### src/rtl/cdc_hs_tx.sv
// rtl/cdc_hs_tx.sv - 4-phase req/ack transmitter moving one word at a time into another clock domain
// Optional one-word holding buffer: define CDC_HS_TX_BUF_EN.
module cdc_hs_tx #(
  parameter int DATA_W = 32
) (
  input  logic              clk,
  input  logic              resetn,
  input  logic              in_valid,
  input  logic [DATA_W-1:0] in_data,
  output logic              in_ready,
  output logic              req,
  output logic [DATA_W-1:0] data_out,
  input  logic              ack,
  output logic              tx_done,
  output logic              ack_err
);

  typedef enum logic [1:0] {
    IDLE   = 2'd0,
    REQ_HI = 2'd1,
    REQ_LO = 2'd2
  } state_t;

  state_t            state_q, state_d;
  logic              req_q, req_d;
  logic [DATA_W-1:0] data_q, data_d;
  logic              tx_done_q, tx_done_d;
  logic              ack_err_q, ack_err_d;
  logic              a_r_q, a_rr_q, a_rrr_q;
  logic              ack_sync;
  logic              accept;

`ifdef CDC_HS_TX_BUF_EN
  logic              buf_full_q, buf_full_d;
  logic [DATA_W-1:0] buf_data_q, buf_data_d;

  // A second word may be taken whenever the holding buffer has room; in IDLE it is always empty.
  assign in_ready = (state_q == IDLE) || !buf_full_q;
`else
  // Only an idle transmitter can take a word; pure decode of the state register.
  assign in_ready = (state_q == IDLE);
`endif

  assign accept   = in_valid & in_ready;
  assign ack_sync = a_rrr_q;

  assign req      = req_q;
  assign data_out = data_q;
  assign tx_done  = tx_done_q;
  assign ack_err  = ack_err_q;

  // Three-stage synchronizer for the foreign-domain acknowledge; nothing sits between the stages.
  always_ff @(posedge clk or negedge resetn) begin
    if (!resetn) begin
      a_r_q   <= 1'b0;
      a_rr_q  <= 1'b0;
      a_rrr_q <= 1'b0;
    end else begin
      a_r_q   <= ack;
      a_rr_q  <= a_r_q;
      a_rrr_q <= a_rr_q;
    end
  end

  // Next-state, payload capture and status decode for the 4-phase handshake.
  always_comb begin
    state_d   = state_q;
    data_d    = data_q;
    tx_done_d = 1'b0;
    ack_err_d = ack_err_q | ((state_q == IDLE) & ack_sync);
`ifdef CDC_HS_TX_BUF_EN
    buf_full_d = buf_full_q;
    buf_data_d = buf_data_q;
`endif
    case (state_q)
      IDLE: begin
        // An acknowledge seen here is only flagged; a request waits for a real word.
        if (accept) begin
          data_d  = in_data;
          state_d = REQ_HI;
        end
      end
      REQ_HI: begin
        if (ack_sync) begin
          state_d = REQ_LO;
        end
`ifdef CDC_HS_TX_BUF_EN
        if (accept) begin
          buf_full_d = 1'b1;
          buf_data_d = in_data;
        end
`endif
      end
      REQ_LO: begin
        if (!ack_sync) begin
          tx_done_d = 1'b1;
          state_d   = IDLE;
`ifdef CDC_HS_TX_BUF_EN
          // Chain straight into the next request so no idle cycle is spent between words.
          if (buf_full_q) begin
            data_d     = buf_data_q;
            buf_full_d = 1'b0;
            state_d    = REQ_HI;
          end else if (accept) begin
            data_d  = in_data;
            state_d = REQ_HI;
          end
`endif
        end
`ifdef CDC_HS_TX_BUF_EN
        else if (accept) begin
          buf_full_d = 1'b1;
          buf_data_d = in_data;
        end
`endif
      end
      default: begin
        state_d = IDLE;
      end
    endcase
    // req is registered alongside the state so it toggles on the same edge and never glitches.
    req_d = (state_d == REQ_HI);
  end

  // State, request, payload and status registers.
  always_ff @(posedge clk or negedge resetn) begin
    if (!resetn) begin
      state_q   <= IDLE;
      req_q     <= 1'b0;
      data_q    <= '0;
      tx_done_q <= 1'b0;
      ack_err_q <= 1'b0;
    end else begin
      state_q   <= state_d;
      req_q     <= req_d;
      data_q    <= data_d;
      tx_done_q <= tx_done_d;
      ack_err_q <= ack_err_d;
    end
  end

`ifdef CDC_HS_TX_BUF_EN
  // Holding buffer for a word offered while a handshake is in flight.
  always_ff @(posedge clk or negedge resetn) begin
    if (!resetn) begin
      buf_full_q <= 1'b0;
      buf_data_q <= '0;
    end else begin
      buf_full_q <= buf_full_d;
      buf_data_q <= buf_data_d;
    end
  end
`endif

endmodule
### config.mk
export PLATFORM = asap7
export DESIGN_NAME = cdc_hs_tx
export DESIGN_NICKNAME = d
export VERILOG_FILES = /design/src/rtl/cdc_hs_tx.sv
export SDC_FILE = /design/constraint.sdc
export NUM_CORES = 1
export LEC_CHECK = 0
export ABC_AREA = 1
export BUFFER_PORTS_ARGS = -buffer_cell BUFx2_ASAP7_75t_R
export CORE_MARGIN = 1.2
export CORE_UTILIZATION = 40
export CORNER = BC
export DETAILED_ROUTE_END_ITERATION = 8
export PLACE_DENSITY = 0.73
export SYNTH_ARGS = -nofsm -noshare
export SYNTH_HDL_FRONTEND = slang
export SYNTH_SLANG_ARGS = --single-unit
### constraint.sdc
# times in ps, capacitances in fF
create_clock -name clk -period 130 [get_ports clk]
set_input_delay 13 -clock clk [delete_from_list [all_inputs] [get_ports clk]]
set_output_delay 13 -clock clk [all_outputs]
set_load 2 [all_outputs]
### After elaboration in Yosys (flattened, before gate mapping)

Cells that the tools add are included.

| cells by class | value |
|---|---|
| equal/unequal tests | 3 |
| mux-type cells | 6 |
| bitwise operators | 3 |
| reductions and logical operators | 2 |

Operator list:

| kind | number |
|---|---|
| 2-bit 2-to-1 mux | 3 |
| 2-bit one-hot mux with 3 select lines | 1 |
| 2-bit by 1-bit == test with 1-bit output, second input constant | 2 |
| 1-bit AND | 2 |
| 2-bit == test, second input constant | 1 |
| 2-bit zero test | 1 |
| 1-bit 2-to-1 mux | 2 |
| 2-bit AND reduction | 1 |
| 1-bit OR | 1 |

| word-level totals | value |
|---|---|
| register bits after elaboration | 40 |
| input port bits | 36 |

### Longest topological paths before layout

Gate-level depths: netlist of run 1.

| depth | value |
|---|---|
| depth after elaboration | 5 |
| mapped depth | 4 |
| depth with buffers taken out | 3 |

### Worst setup path before layout of run 1

OpenSTA, ideal clock, no wires.

| timing | value |
|---|---|
| path type | register to register |
| start | reg state_q[1] |
| end | reg data_q[20] (netlist: data_out[20]) |
| setup time | 15.1 ps |
| data arrival time | 118.7 ps |
| required time | 114.9 ps |
| setup slack | -3.8 ps |
| cell stages (with the launch flop) | 5 |
| buffers on the path | 1 |
| clock period less this slack | 133.8 ps |
| cells stage by stage | DFFASRHQNx1 NAND2x1 BUFx3 OAI21x1 OAI21x1 |

| between the ends | value |
|---|---|
| word-level cells in the longest chain between the ends | 3 |

Ends and longest elaborated chain:

| what | line | RTL |
|---|---|---|
| from (decl) | 24 | `state_t state_q, state_d;` |
| from (signal assigned) | 134 | `state_q <= state_d;` |
| 2-bit zero test * | 41, 75 |  |
| 1-bit AND | 44 | `assign accept = in_valid & in_ready;` |
| 2-bit AND reduction (no line) * | n/a |  |
| to (signal assigned) | 136 | `data_q <= data_d;` |
| to (decl) | 26 | `logic [DATA_W-1:0] data_q, data_d;` |

Mark *: on every way between the ends. The rest lies on a longest branch, timed or not.
A chain may end at the register's enable or synchronous reset.

### Worst setup path in the final report of run 1

| timing | value |
|---|---|
| start | reg state_q[1] |
| end | reg data_q[6] (netlist: data_out[6]) |

Same word-level chain as after synthesis.

==> results of run 1 <==
-- cell type report --
| cell class | count | area [sq um] | share of cell area [%] |
|---|---|---|---|
| clock buffers | 8 | 0.7873 | 1.815 |
| inverters | 71 | 3.237 | 7.462 |
| multi-input cells | 73 | 8.544 | 19.70 |
| flip-flops and latches | 39 | 14.78 | 34.08 |
| well taps | 60 | 1.750 | 4.034 |
| tie cells | 39 | 1.706 | 3.933 |
| repair buffers | 158 | 12.57 | 28.97 |
-- worst max-delay path: stages, from the launching register on --
cell                     delay (ps)
DFFASRHQNx1_ASAP7_75t_R          52
BUFx3_ASAP7_75t_R                19
NAND2x2_ASAP7_75t_R              17
BUFx6f_ASAP7_75t_R               20
OAI21x1_ASAP7_75t_R               9
OAI21x1_ASAP7_75t_R               7
-- cell usage after synthesis --
cell type | count | area, sq um
AND2x6_ASAP7_75t_R | 1 | 0.1750
AO21x1_ASAP7_75t_R | 1 | 0.08748
AOI21x1_ASAP7_75t_R | 1 | 0.1166
BUFx3_ASAP7_75t_R | 6 | 0.5249
BUFx6f_ASAP7_75t_R | 3 | 0.4374
DFFASRHQNx1_ASAP7_75t_R | 39 | 14.78
INVx1_ASAP7_75t_R | 70 | 3.062
INVx2_ASAP7_75t_R | 1 | 0.05832
NAND2x1_ASAP7_75t_R | 2 | 0.1750
NAND2x2_ASAP7_75t_R | 1 | 0.1458
NOR2x1_ASAP7_75t_R | 1 | 0.08748
OAI21x1_ASAP7_75t_R | 65 | 7.582
OR2x4_ASAP7_75t_R | 1 | 0.1166
TIEHIx1_ASAP7_75t_R | 1 | 0.04374
-- stage by stage --
stage	instance area (sq um)	util [%]	hold slack, ps	setup WS, ps
after global routing	43.38	65.24	3.943	-16.87
after detailed placement	36.60	55.04	14.13	0.3377
after global placement	36.60	55.04	14.07	3.032
final	43.38	65.24	4.654	-12.19
after CTS	42.66	64.17	5.338	-13.59
after floorplan	29.06	-	-3.904	-2.138
-- kinds of logic (layout without fill, tap and decap cells) --
| logic type | Yosys count | in the layout |
|---|---|---|
| buffers and inverters | 80 | 237 |
| AO/OA/AOI/OAI | 67 | 67 |
| flip-flops | 39 | 39 |
| AND/OR/NAND/NOR | 6 | 6 |
| other | 1 | 39 |
-- registers in the layout, indices dropped and copies added (netlist names) --
name      flops
ack_err       1
a_rrr_q       1
tx_done       1
data_out     32
state_q       2
a_rr_q        1
a_r_q         1
-- layer usage --
layer | global-route usage, % | routed length (um) | vias to the layer above
M2 | 14.63 | 211 | 1198
M3 | 15.03 | 319 | 140
M6 | 0 | 0 | 0
M1 | - | - | 913
M7 | 0 | 0 | -
M4 | 4.089 | 85 | 33
M5 | 2.084 | 24 | 0
-- timing repair --
| item | in CTS | in global routing |
|---|---|---|
| hold buffers | 70 | 0 |
| pin swaps | 2 | 28 |
| endpoints found under the hold margin | 47 | 0 |
| gates cloned | 1 | 1 |
| gates resized for setup | 4 | 17 |
| setup buffers | 0 | 3 |
| endpoints found under the setup margin | 25 | 43 |
-- power breakdown --
part | internal (W) | switching, W
combinational | 0.000594 | 0.000799
sequential | 0.000709 | 0.0000771
clock | 0.000131 | 0.000148
total | 0.00143 | 0.00102
-- path summary, 6_finish.rpt --
path | from | to | depth (start not counted)
max | state_q[1] | data_out[6] | 5
min | resetn | data_out[8] | 4
max reg2reg | state_q[1] | data_out[6] | 5
min reg2reg | a_r_q | a_rr_q | 1
max in group asynchronous | resetn | data_out[7] | 4
min in group clk | in_data[22] | data_out[22] | 5
-- placed cells by master, fill, tap and decap left out --
cell,netlist,final
BUFx3_ASAP7_75t_R,6,4
BUFx2_ASAP7_75t_R,0,146
NAND2x2_ASAP7_75t_R,1,2
NAND2x1_ASAP7_75t_R,2,1
BUFx8_ASAP7_75t_R,0,2
TIEHIx1_ASAP7_75t_R,1,39
AO21x1_ASAP7_75t_R,1,1
OR2x4_ASAP7_75t_R,1,1
NOR2x1_ASAP7_75t_R,1,1
BUFx4f_ASAP7_75t_R,0,1
BUFx6f_ASAP7_75t_R,3,13
OAI21x1_ASAP7_75t_R,65,65
AND2x6_ASAP7_75t_R,1,1
DFFASRHQNx1_ASAP7_75t_R,39,39
AOI21x1_ASAP7_75t_R,1,1
INVx1_ASAP7_75t_R,70,62
INVx2_ASAP7_75t_R,1,9
==> run summary, run 1 <==
======================================================================================
CP Max Fanout ...........................................................            8
Height of the die .......................................................     10.68 um
Post-synthesis compound-gate area fraction ..............................       28.42%
Total power after layout ................................................   0.002458 W
Max Clock Freq ..........................................................    7.033 GHz
Global-route wire length before repair ..................................      1066 um
# H-tree levels .........................................................            2
Avg Vias per Cell .......................................................        5.098
Fin worst setup slack ...................................................    -12.19 ps
Setup repair after global routing missed its margin .....................          yes
Sequential share of the synthesized area ................................       53.96%
Number of distinct standard cells referenced by the synthesized netlist .           14
Highest ir drop seen on vdd .............................................     14370 uV
Final Hold Vio Count ....................................................            0
Cell chosen for the clock root .......................................... BUFx2_ASAP7_75t_R
Share of synthesized cell area in and, or, nand and nor gates ...........       2.555%
Startpoint kind of the worst setup timing path ..........................    flip-flop
Main combinational cell family by area after synthesis .................. compound AO/OA/AOI/OAI gates
Number of vias in the routed layout .....................................         2284
Die Outline Area ........................................................  114.0 sq um
Effective utilization at floorplan ......................................       41.21%
Fraction of final layout cells with drive strength greater than 1 .......       46.13%
Core box area ...........................................................  66.48 sq um
Wirelength, routed ......................................................       639 um
Routability cong. .......................................................       0.5124
Synthesized area per cell ............................................... 0.1419 sq um
Total grt overflow ......................................................            0
Final net count .........................................................          423
Remaining routing DRC violations ........................................            0
Ratio of final minimum period to clock period ...........................       109.4%
Count of warnings emitted by yosys ......................................            1
Initial DRT Pass Iterations .............................................            3
Failing checks .......................................................... negative setup slack
Final setup violating endpoints .........................................           34
Layout area overhead ....................................................       58.33%
Ports ...................................................................           72
Antenna Cells ...........................................................            0
Worst path required time ................................................       156 ps
Flop2flop setup slack ...................................................       -12 ps
Outcome ................................................................. finished, violations left
Cts bufs inserted .......................................................            5
Power density of the placed cells ....................................... 56660 mW/mm^2
Clock tree sinks ........................................................           39
Total global-route track usage ..........................................       7.334%
Worst clock skew ........................................................     3.219 ps
Sort of element at the end of the critical path .........................    flip-flop
Maximum number of pins on one net before global-route repair ............           26
Relative max-transition margin ..........................................       85.19%
Number of max-slew violations in the final report .......................            0
Adder-cell area share of the yosys netlist ..............................           0%
Critical path arrival ...................................................       168 ps
Critical path class ..................................................... flip-flop to flip-flop
Number of filler instances in the final layout ..........................          348
Type of the most critical hold path ..................................... input port to asynchronous set/reset pin
Clock Pin Slew Worst Setup and Hold Paths ...............................        26 ps
Final routed wire length divided by cell count ..........................     1.426 um
Slew at the pin closest to its max-slew limit ...........................     47.38 ps
Xor-xnor portion of the synthesized cell area ...........................           0%
Synthesized area ........................................................  27.40 sq um
TritonCTS clock tree ....................................................         done
Count of antenna-violating nets left after detailed routing .............            0
DRT iter0 DRCs ..........................................................           64
Final critical delay including setup and external delays ................     142.2 ps
Detailed placement HPWL .................................................     435.9 um
Port Buffer Count .......................................................           71
Sum of negative setup slack .............................................    -292.5 ps
Die boundary width ......................................................     10.68 um
Max Cap Violations ......................................................            0
Floorplan row count .....................................................           30
Cell total after placement ..............................................          365
Leakage power ...........................................................     18.97 nW
Fin cells ...............................................................          448
Via count of the first global-routing pass ..............................         2383
#FFs+latches synth ......................................................           39
Clock latency on the worst-skew pair ....................................        39 ps
Cells after Synth .......................................................          193
Maximum buffer depth of the clock tree ..................................            2
======================================================================================
Power figures use the tool's default switching activity.
==> run 2, diff against run 1 <==
Settings changed: ABC_AREA 1 to default, CAP_MARGIN from default to 20, MAX_ROUTING_LAYER from default to M5, PLACE_DENSITY 0.73 to 0.74.
==> run summary, run 2 <==
======================================================================================
Outcome ................................................................. finished, violations left
Failing checks .......................................................... negative setup slack
Via count of the first global-routing pass ..............................         1929   -19%
Maximum buffer depth of the clock tree ..................................            2   unchanged
DRT iter0 DRCs ..........................................................           31   -52%
Crit-path cells ......................................................... BUFx3 > BUFx6f > AND2x4 > BUFx6f
Number of vias in the routed layout .....................................         1959   -14%
Core box area ...........................................................  58.38 sq um   -12%
Area taken by multi-input logic gates ...................................  8.617 sq um   +0.85%
Cts bufs inserted .......................................................            5   unchanged
Global-route wire length before repair ..................................       886 um   -17%
Final critical delay including setup and external delays ................     153.3 ps   +11.14 ps
#FFs+latches synth ......................................................           39   unchanged
Critical path class ..................................................... flip-flop to primary output
Number of filler instances in the final layout ..........................          310   -11%
Async set-or-reset flop fraction in the synthesized netlist .............       100.0%   unchanged
CP Max Fanout ...........................................................            2   -6
Final net count .........................................................          359   -15%
Most instantiated cells after synthesis ................................. DFFASRHQNx1_ASAP7_75t_R, INVx1_ASAP7_75t_R, AND2x2_ASAP7_75t_R
Type of the most critical hold path ..................................... input port to asynchronous set/reset pin
Ratio of final minimum period to clock period ...........................       117.9%   +8.6 points
Leakage power ...........................................................     21.23 nW   +12%
Highest ir drop seen on vdd .............................................     10080 uV   -30%
Startpoint kind of the worst setup timing path ..........................    flip-flop
Hold Slack ..............................................................     2.224 ps   -2.430 ps
Largest area contributor in the synthesized netlist ..................... DFFASRHQNx1_ASAP7_75t_R
Floorplan row count .....................................................           28   -6.7%
Worst path required time ................................................       117 ps   -38 ps
Synthesized area ........................................................  24.44 sq um   -11%
Depth of the most critical reg-to-reg path ..............................            5   unchanged
Total global-route track usage ..........................................       8.829%   +1.5 points
Slew at the pin closest to its max-slew limit ...........................     131.8 ps   +84.39 ps
Die Outline Area ........................................................  104.4 sq um   -8.4%
Portion of total power attributed to combinational logic ................        56.2%   -0.5 points
Wirelength, routed ......................................................       543 um   -15%
Worst clock skew ........................................................     3.405 ps   +0.1859 ps
Total grt overflow ......................................................            0   unchanged
Power density of the placed cells ....................................... 61510 mW/mm^2   +8.6%
Avg Vias per Cell .......................................................        5.169   +1.4%
Proportion of total power due to net switching ..........................       32.71%   -9.0 points
Reg-to-Reg Start ........................................................   state_q[1]
Net load switching power ................................................  0.0007950 W   -22%
# H-tree levels .........................................................            2   unchanged
Height of the die .......................................................     10.22 um   -4.3%
Leading cell types in the layout, fill and taps excluded ................ BUFx2_ASAP7_75t_R, DFFASRHQNx1_ASAP7_75t_R, TIEHIx1_ASAP7_75t_R, INVx1_ASAP7_75t_R, AND2x4_ASAP7_75t_R
Flop2flop setup slack ...................................................       -19 ps   -6 ps
Sort of element at the end of the critical path ......................... primary output
Worst R2R End ........................................................... data_out[24]
Relative max-transition margin ..........................................       58.82%   -26 points
TritonCTS clock tree ....................................................         done
Fin cells ...............................................................          379   -15%
Maximum number of pins on one net before global-route repair ............           40   +54%
Area contributors post-synth ............................................ DFFASRHQNx1_ASAP7_75t_R, AND2x2_ASAP7_75t_R, AO21x2_ASAP7_75t_R, INVx1_ASAP7_75t_R, AO21x1_ASAP7_75t_R
Number of max-slew violations in the final report .......................            0   unchanged
Max Clock Freq ..........................................................    6.522 GHz   -7.3%
Crit path largest cell delay ............................................        47 ps   -5 ps
Antenna Cells ...........................................................            0   unchanged
Sequential cell fraction of total power .................................        32.3%   +0.3 points
Clock latency on the worst-skew pair ....................................        38 ps   about the same
Synthesized area per cell ............................................... 0.1527 sq um   +7.6%
Register Area ...........................................................  14.78 sq um   unchanged
Remaining routing DRC violations ........................................            0   unchanged
Sequential share of the synthesized area ................................       60.50%   +6.5 points
Detailed placement HPWL .................................................     371.6 um   -15%
Proportion of power drawn by the clock network ..........................        11.5%   +0.2 points
Count of antenna-violating nets left after detailed routing .............            0   unchanged
Count of warnings emitted by yosys ......................................            1   unchanged
Max stage delay cell, worst path ........................................ DFFASRHQNx1_ASAP7_75t_R
Routability cong. .......................................................       0.5814   +13%
Clock tree sinks ........................................................           39   unchanged
Clock Pin Slew Worst Setup and Hold Paths ...............................        27 ps   about the same
Internal power consumption ..............................................   0.001635 W   +14%
Most frequent cell on the critical path ................................. BUFx6f_ASAP7_75t_R
Sum of negative setup slack .............................................    -551.7 ps   -259.3 ps
Fraction of synthesized cell area taken by the top area cell type .......       60.50%   +6.5 points
Cells after Synth .......................................................          160   -17%
Cell total after placement ..............................................          325   -11%
Initial DRT Pass Iterations .............................................            3   unchanged
Commonest non-fill, non-tap cell in the layout .......................... BUFx2_ASAP7_75t_R
Final Hold Vio Count ....................................................            0   unchanged
Die boundary width ......................................................     10.22 um   -4.3%
Effective utilization at floorplan ......................................       41.86%   +0.65 points
Setup repair after global routing missed its margin .....................          yes
Port Buffer Count .......................................................           71   unchanged
Final setup violating endpoints .........................................           35   +2.9%
Final routed wire length divided by cell count ..........................     1.433 um   +0.45%
Number of distinct standard cells referenced by the synthesized netlist .           14   unchanged
Layout area overhead ....................................................       61.70%
Primary flip-flop cell chosen by synthesis mapping ...................... DFFASRHQNx1_ASAP7_75t_R
Largest register FFs ....................................................           32   unchanged
Ports ...................................................................           72   unchanged
Fin worst setup slack ...................................................    -23.33 ps   -11.14 ps
Fraction of final layout cells with drive strength greater than 1 .......       59.44%   +13 points
Cell chosen for the clock root .......................................... BUFx2_ASAP7_75t_R
Max Cap Violations ......................................................            0   unchanged
Critical path arrival ...................................................       140 ps   -27 ps
======================================================================================
## run 2: through the flow
stage	setup slack, ps	utilization (%)	instance area [sq um]	total power [W]
after floorplan	-11.68	-	27.09	0.001607
after global placement	-9.429	58.02	33.87	0.001923
after detailed placement	-9.432	58.02	33.87	0.001937
after CTS	-24.13	67.18	39.22	0.002428
after global routing	-29.56	67.68	39.51	0.002518
final	-23.33	67.68	39.51	0.002430
## run 2: layer usage
| layer | routed length (um) | share of wire (%) | GRT usage, % | vias up |
|---|---|---|---|---|
| M1 | - | - | - | 755 |
| M2 | 197 | 36 | 14.23 | 1049 |
| M3 | 249 | 46 | 12.98 | 114 |
| M4 | 58 | 11 | 3.185 | 41 |
| M5 | 38 | 7.0 | 2.978 | 0 |
| M6 | 0 | 0 | - | 0 |
| M7 | 0 | 0 | - | - |
## run 2: cells by family (layout without fill, tap and decap cells)
| kind of cell | count (synthesis) | count (layout) | synth area share (%) |
|---|---|---|---|
| buf+inv | 46 | 171 | 10.56 |
| simple gates | 39 | 39 | 14.74 |
| xor+xnor | 1 | 1 | 0.6563 |
| other cells | 1 | 39 | 0.1790 |
| flops | 39 | 39 | 60.50 |
| compound gates | 34 | 34 | 13.37 |
## run 2: layout make-up
class                      instances  share of cell area [%]
clock buffer                       7                   1.956
inverter                          39                   4.354
multi-input combinational         74                   21.81
sequential                        39                   37.42
tap                               56                   4.133
tie                               39                   4.317
timing repair buffer             125                   26.01
## run 2: what timing repair did
action | CTS | global route
hold buffers | 36 | 0
cloned | 4 | 0
pin swaps | 3 | 2
resized for setup | 23 | 5
setup buffers | 7 | 1
endpoints found under the setup margin | 34 | 35
hold endpoints to repair | 72 | 0
## run 2: how the worst max path moves through the flow
stage	cells after the start	slack [ps]	start	to
after CTS	4	-24	state_q[1]	in_ready
after detailed placement	4	-9	state_q[0]	data_out[30]
final	4	-23	state_q[1]	in_ready
after global placement	4	-9	state_q[0]	data_out[6]
after global routing	4	-30	state_q[1]	in_ready
after floorplan	4	-12	state_q[1]	data_out[17]
## run 2: critical path: cells and delay by family, from the launching register on
| family | cells | cell delay (ps) |
|---|---|---|
| buffers and inverters | 3 | 41 |
| and+or+nand+nor | 1 | 14 |
| DFF | 1 | 47 |
## run 2: power groups by stage
stage	clock, W	combinational, W	sequential (W)
final	0.000280	0.00137	0.000784
after global routing	0.000298	0.00143	0.000794
after CTS	0.000285	0.00136	0.000784
after detailed placement	0	0.00113	0.000805
after global placement	0	0.00112	0.000801
after floorplan	0	0.000807	0.000800
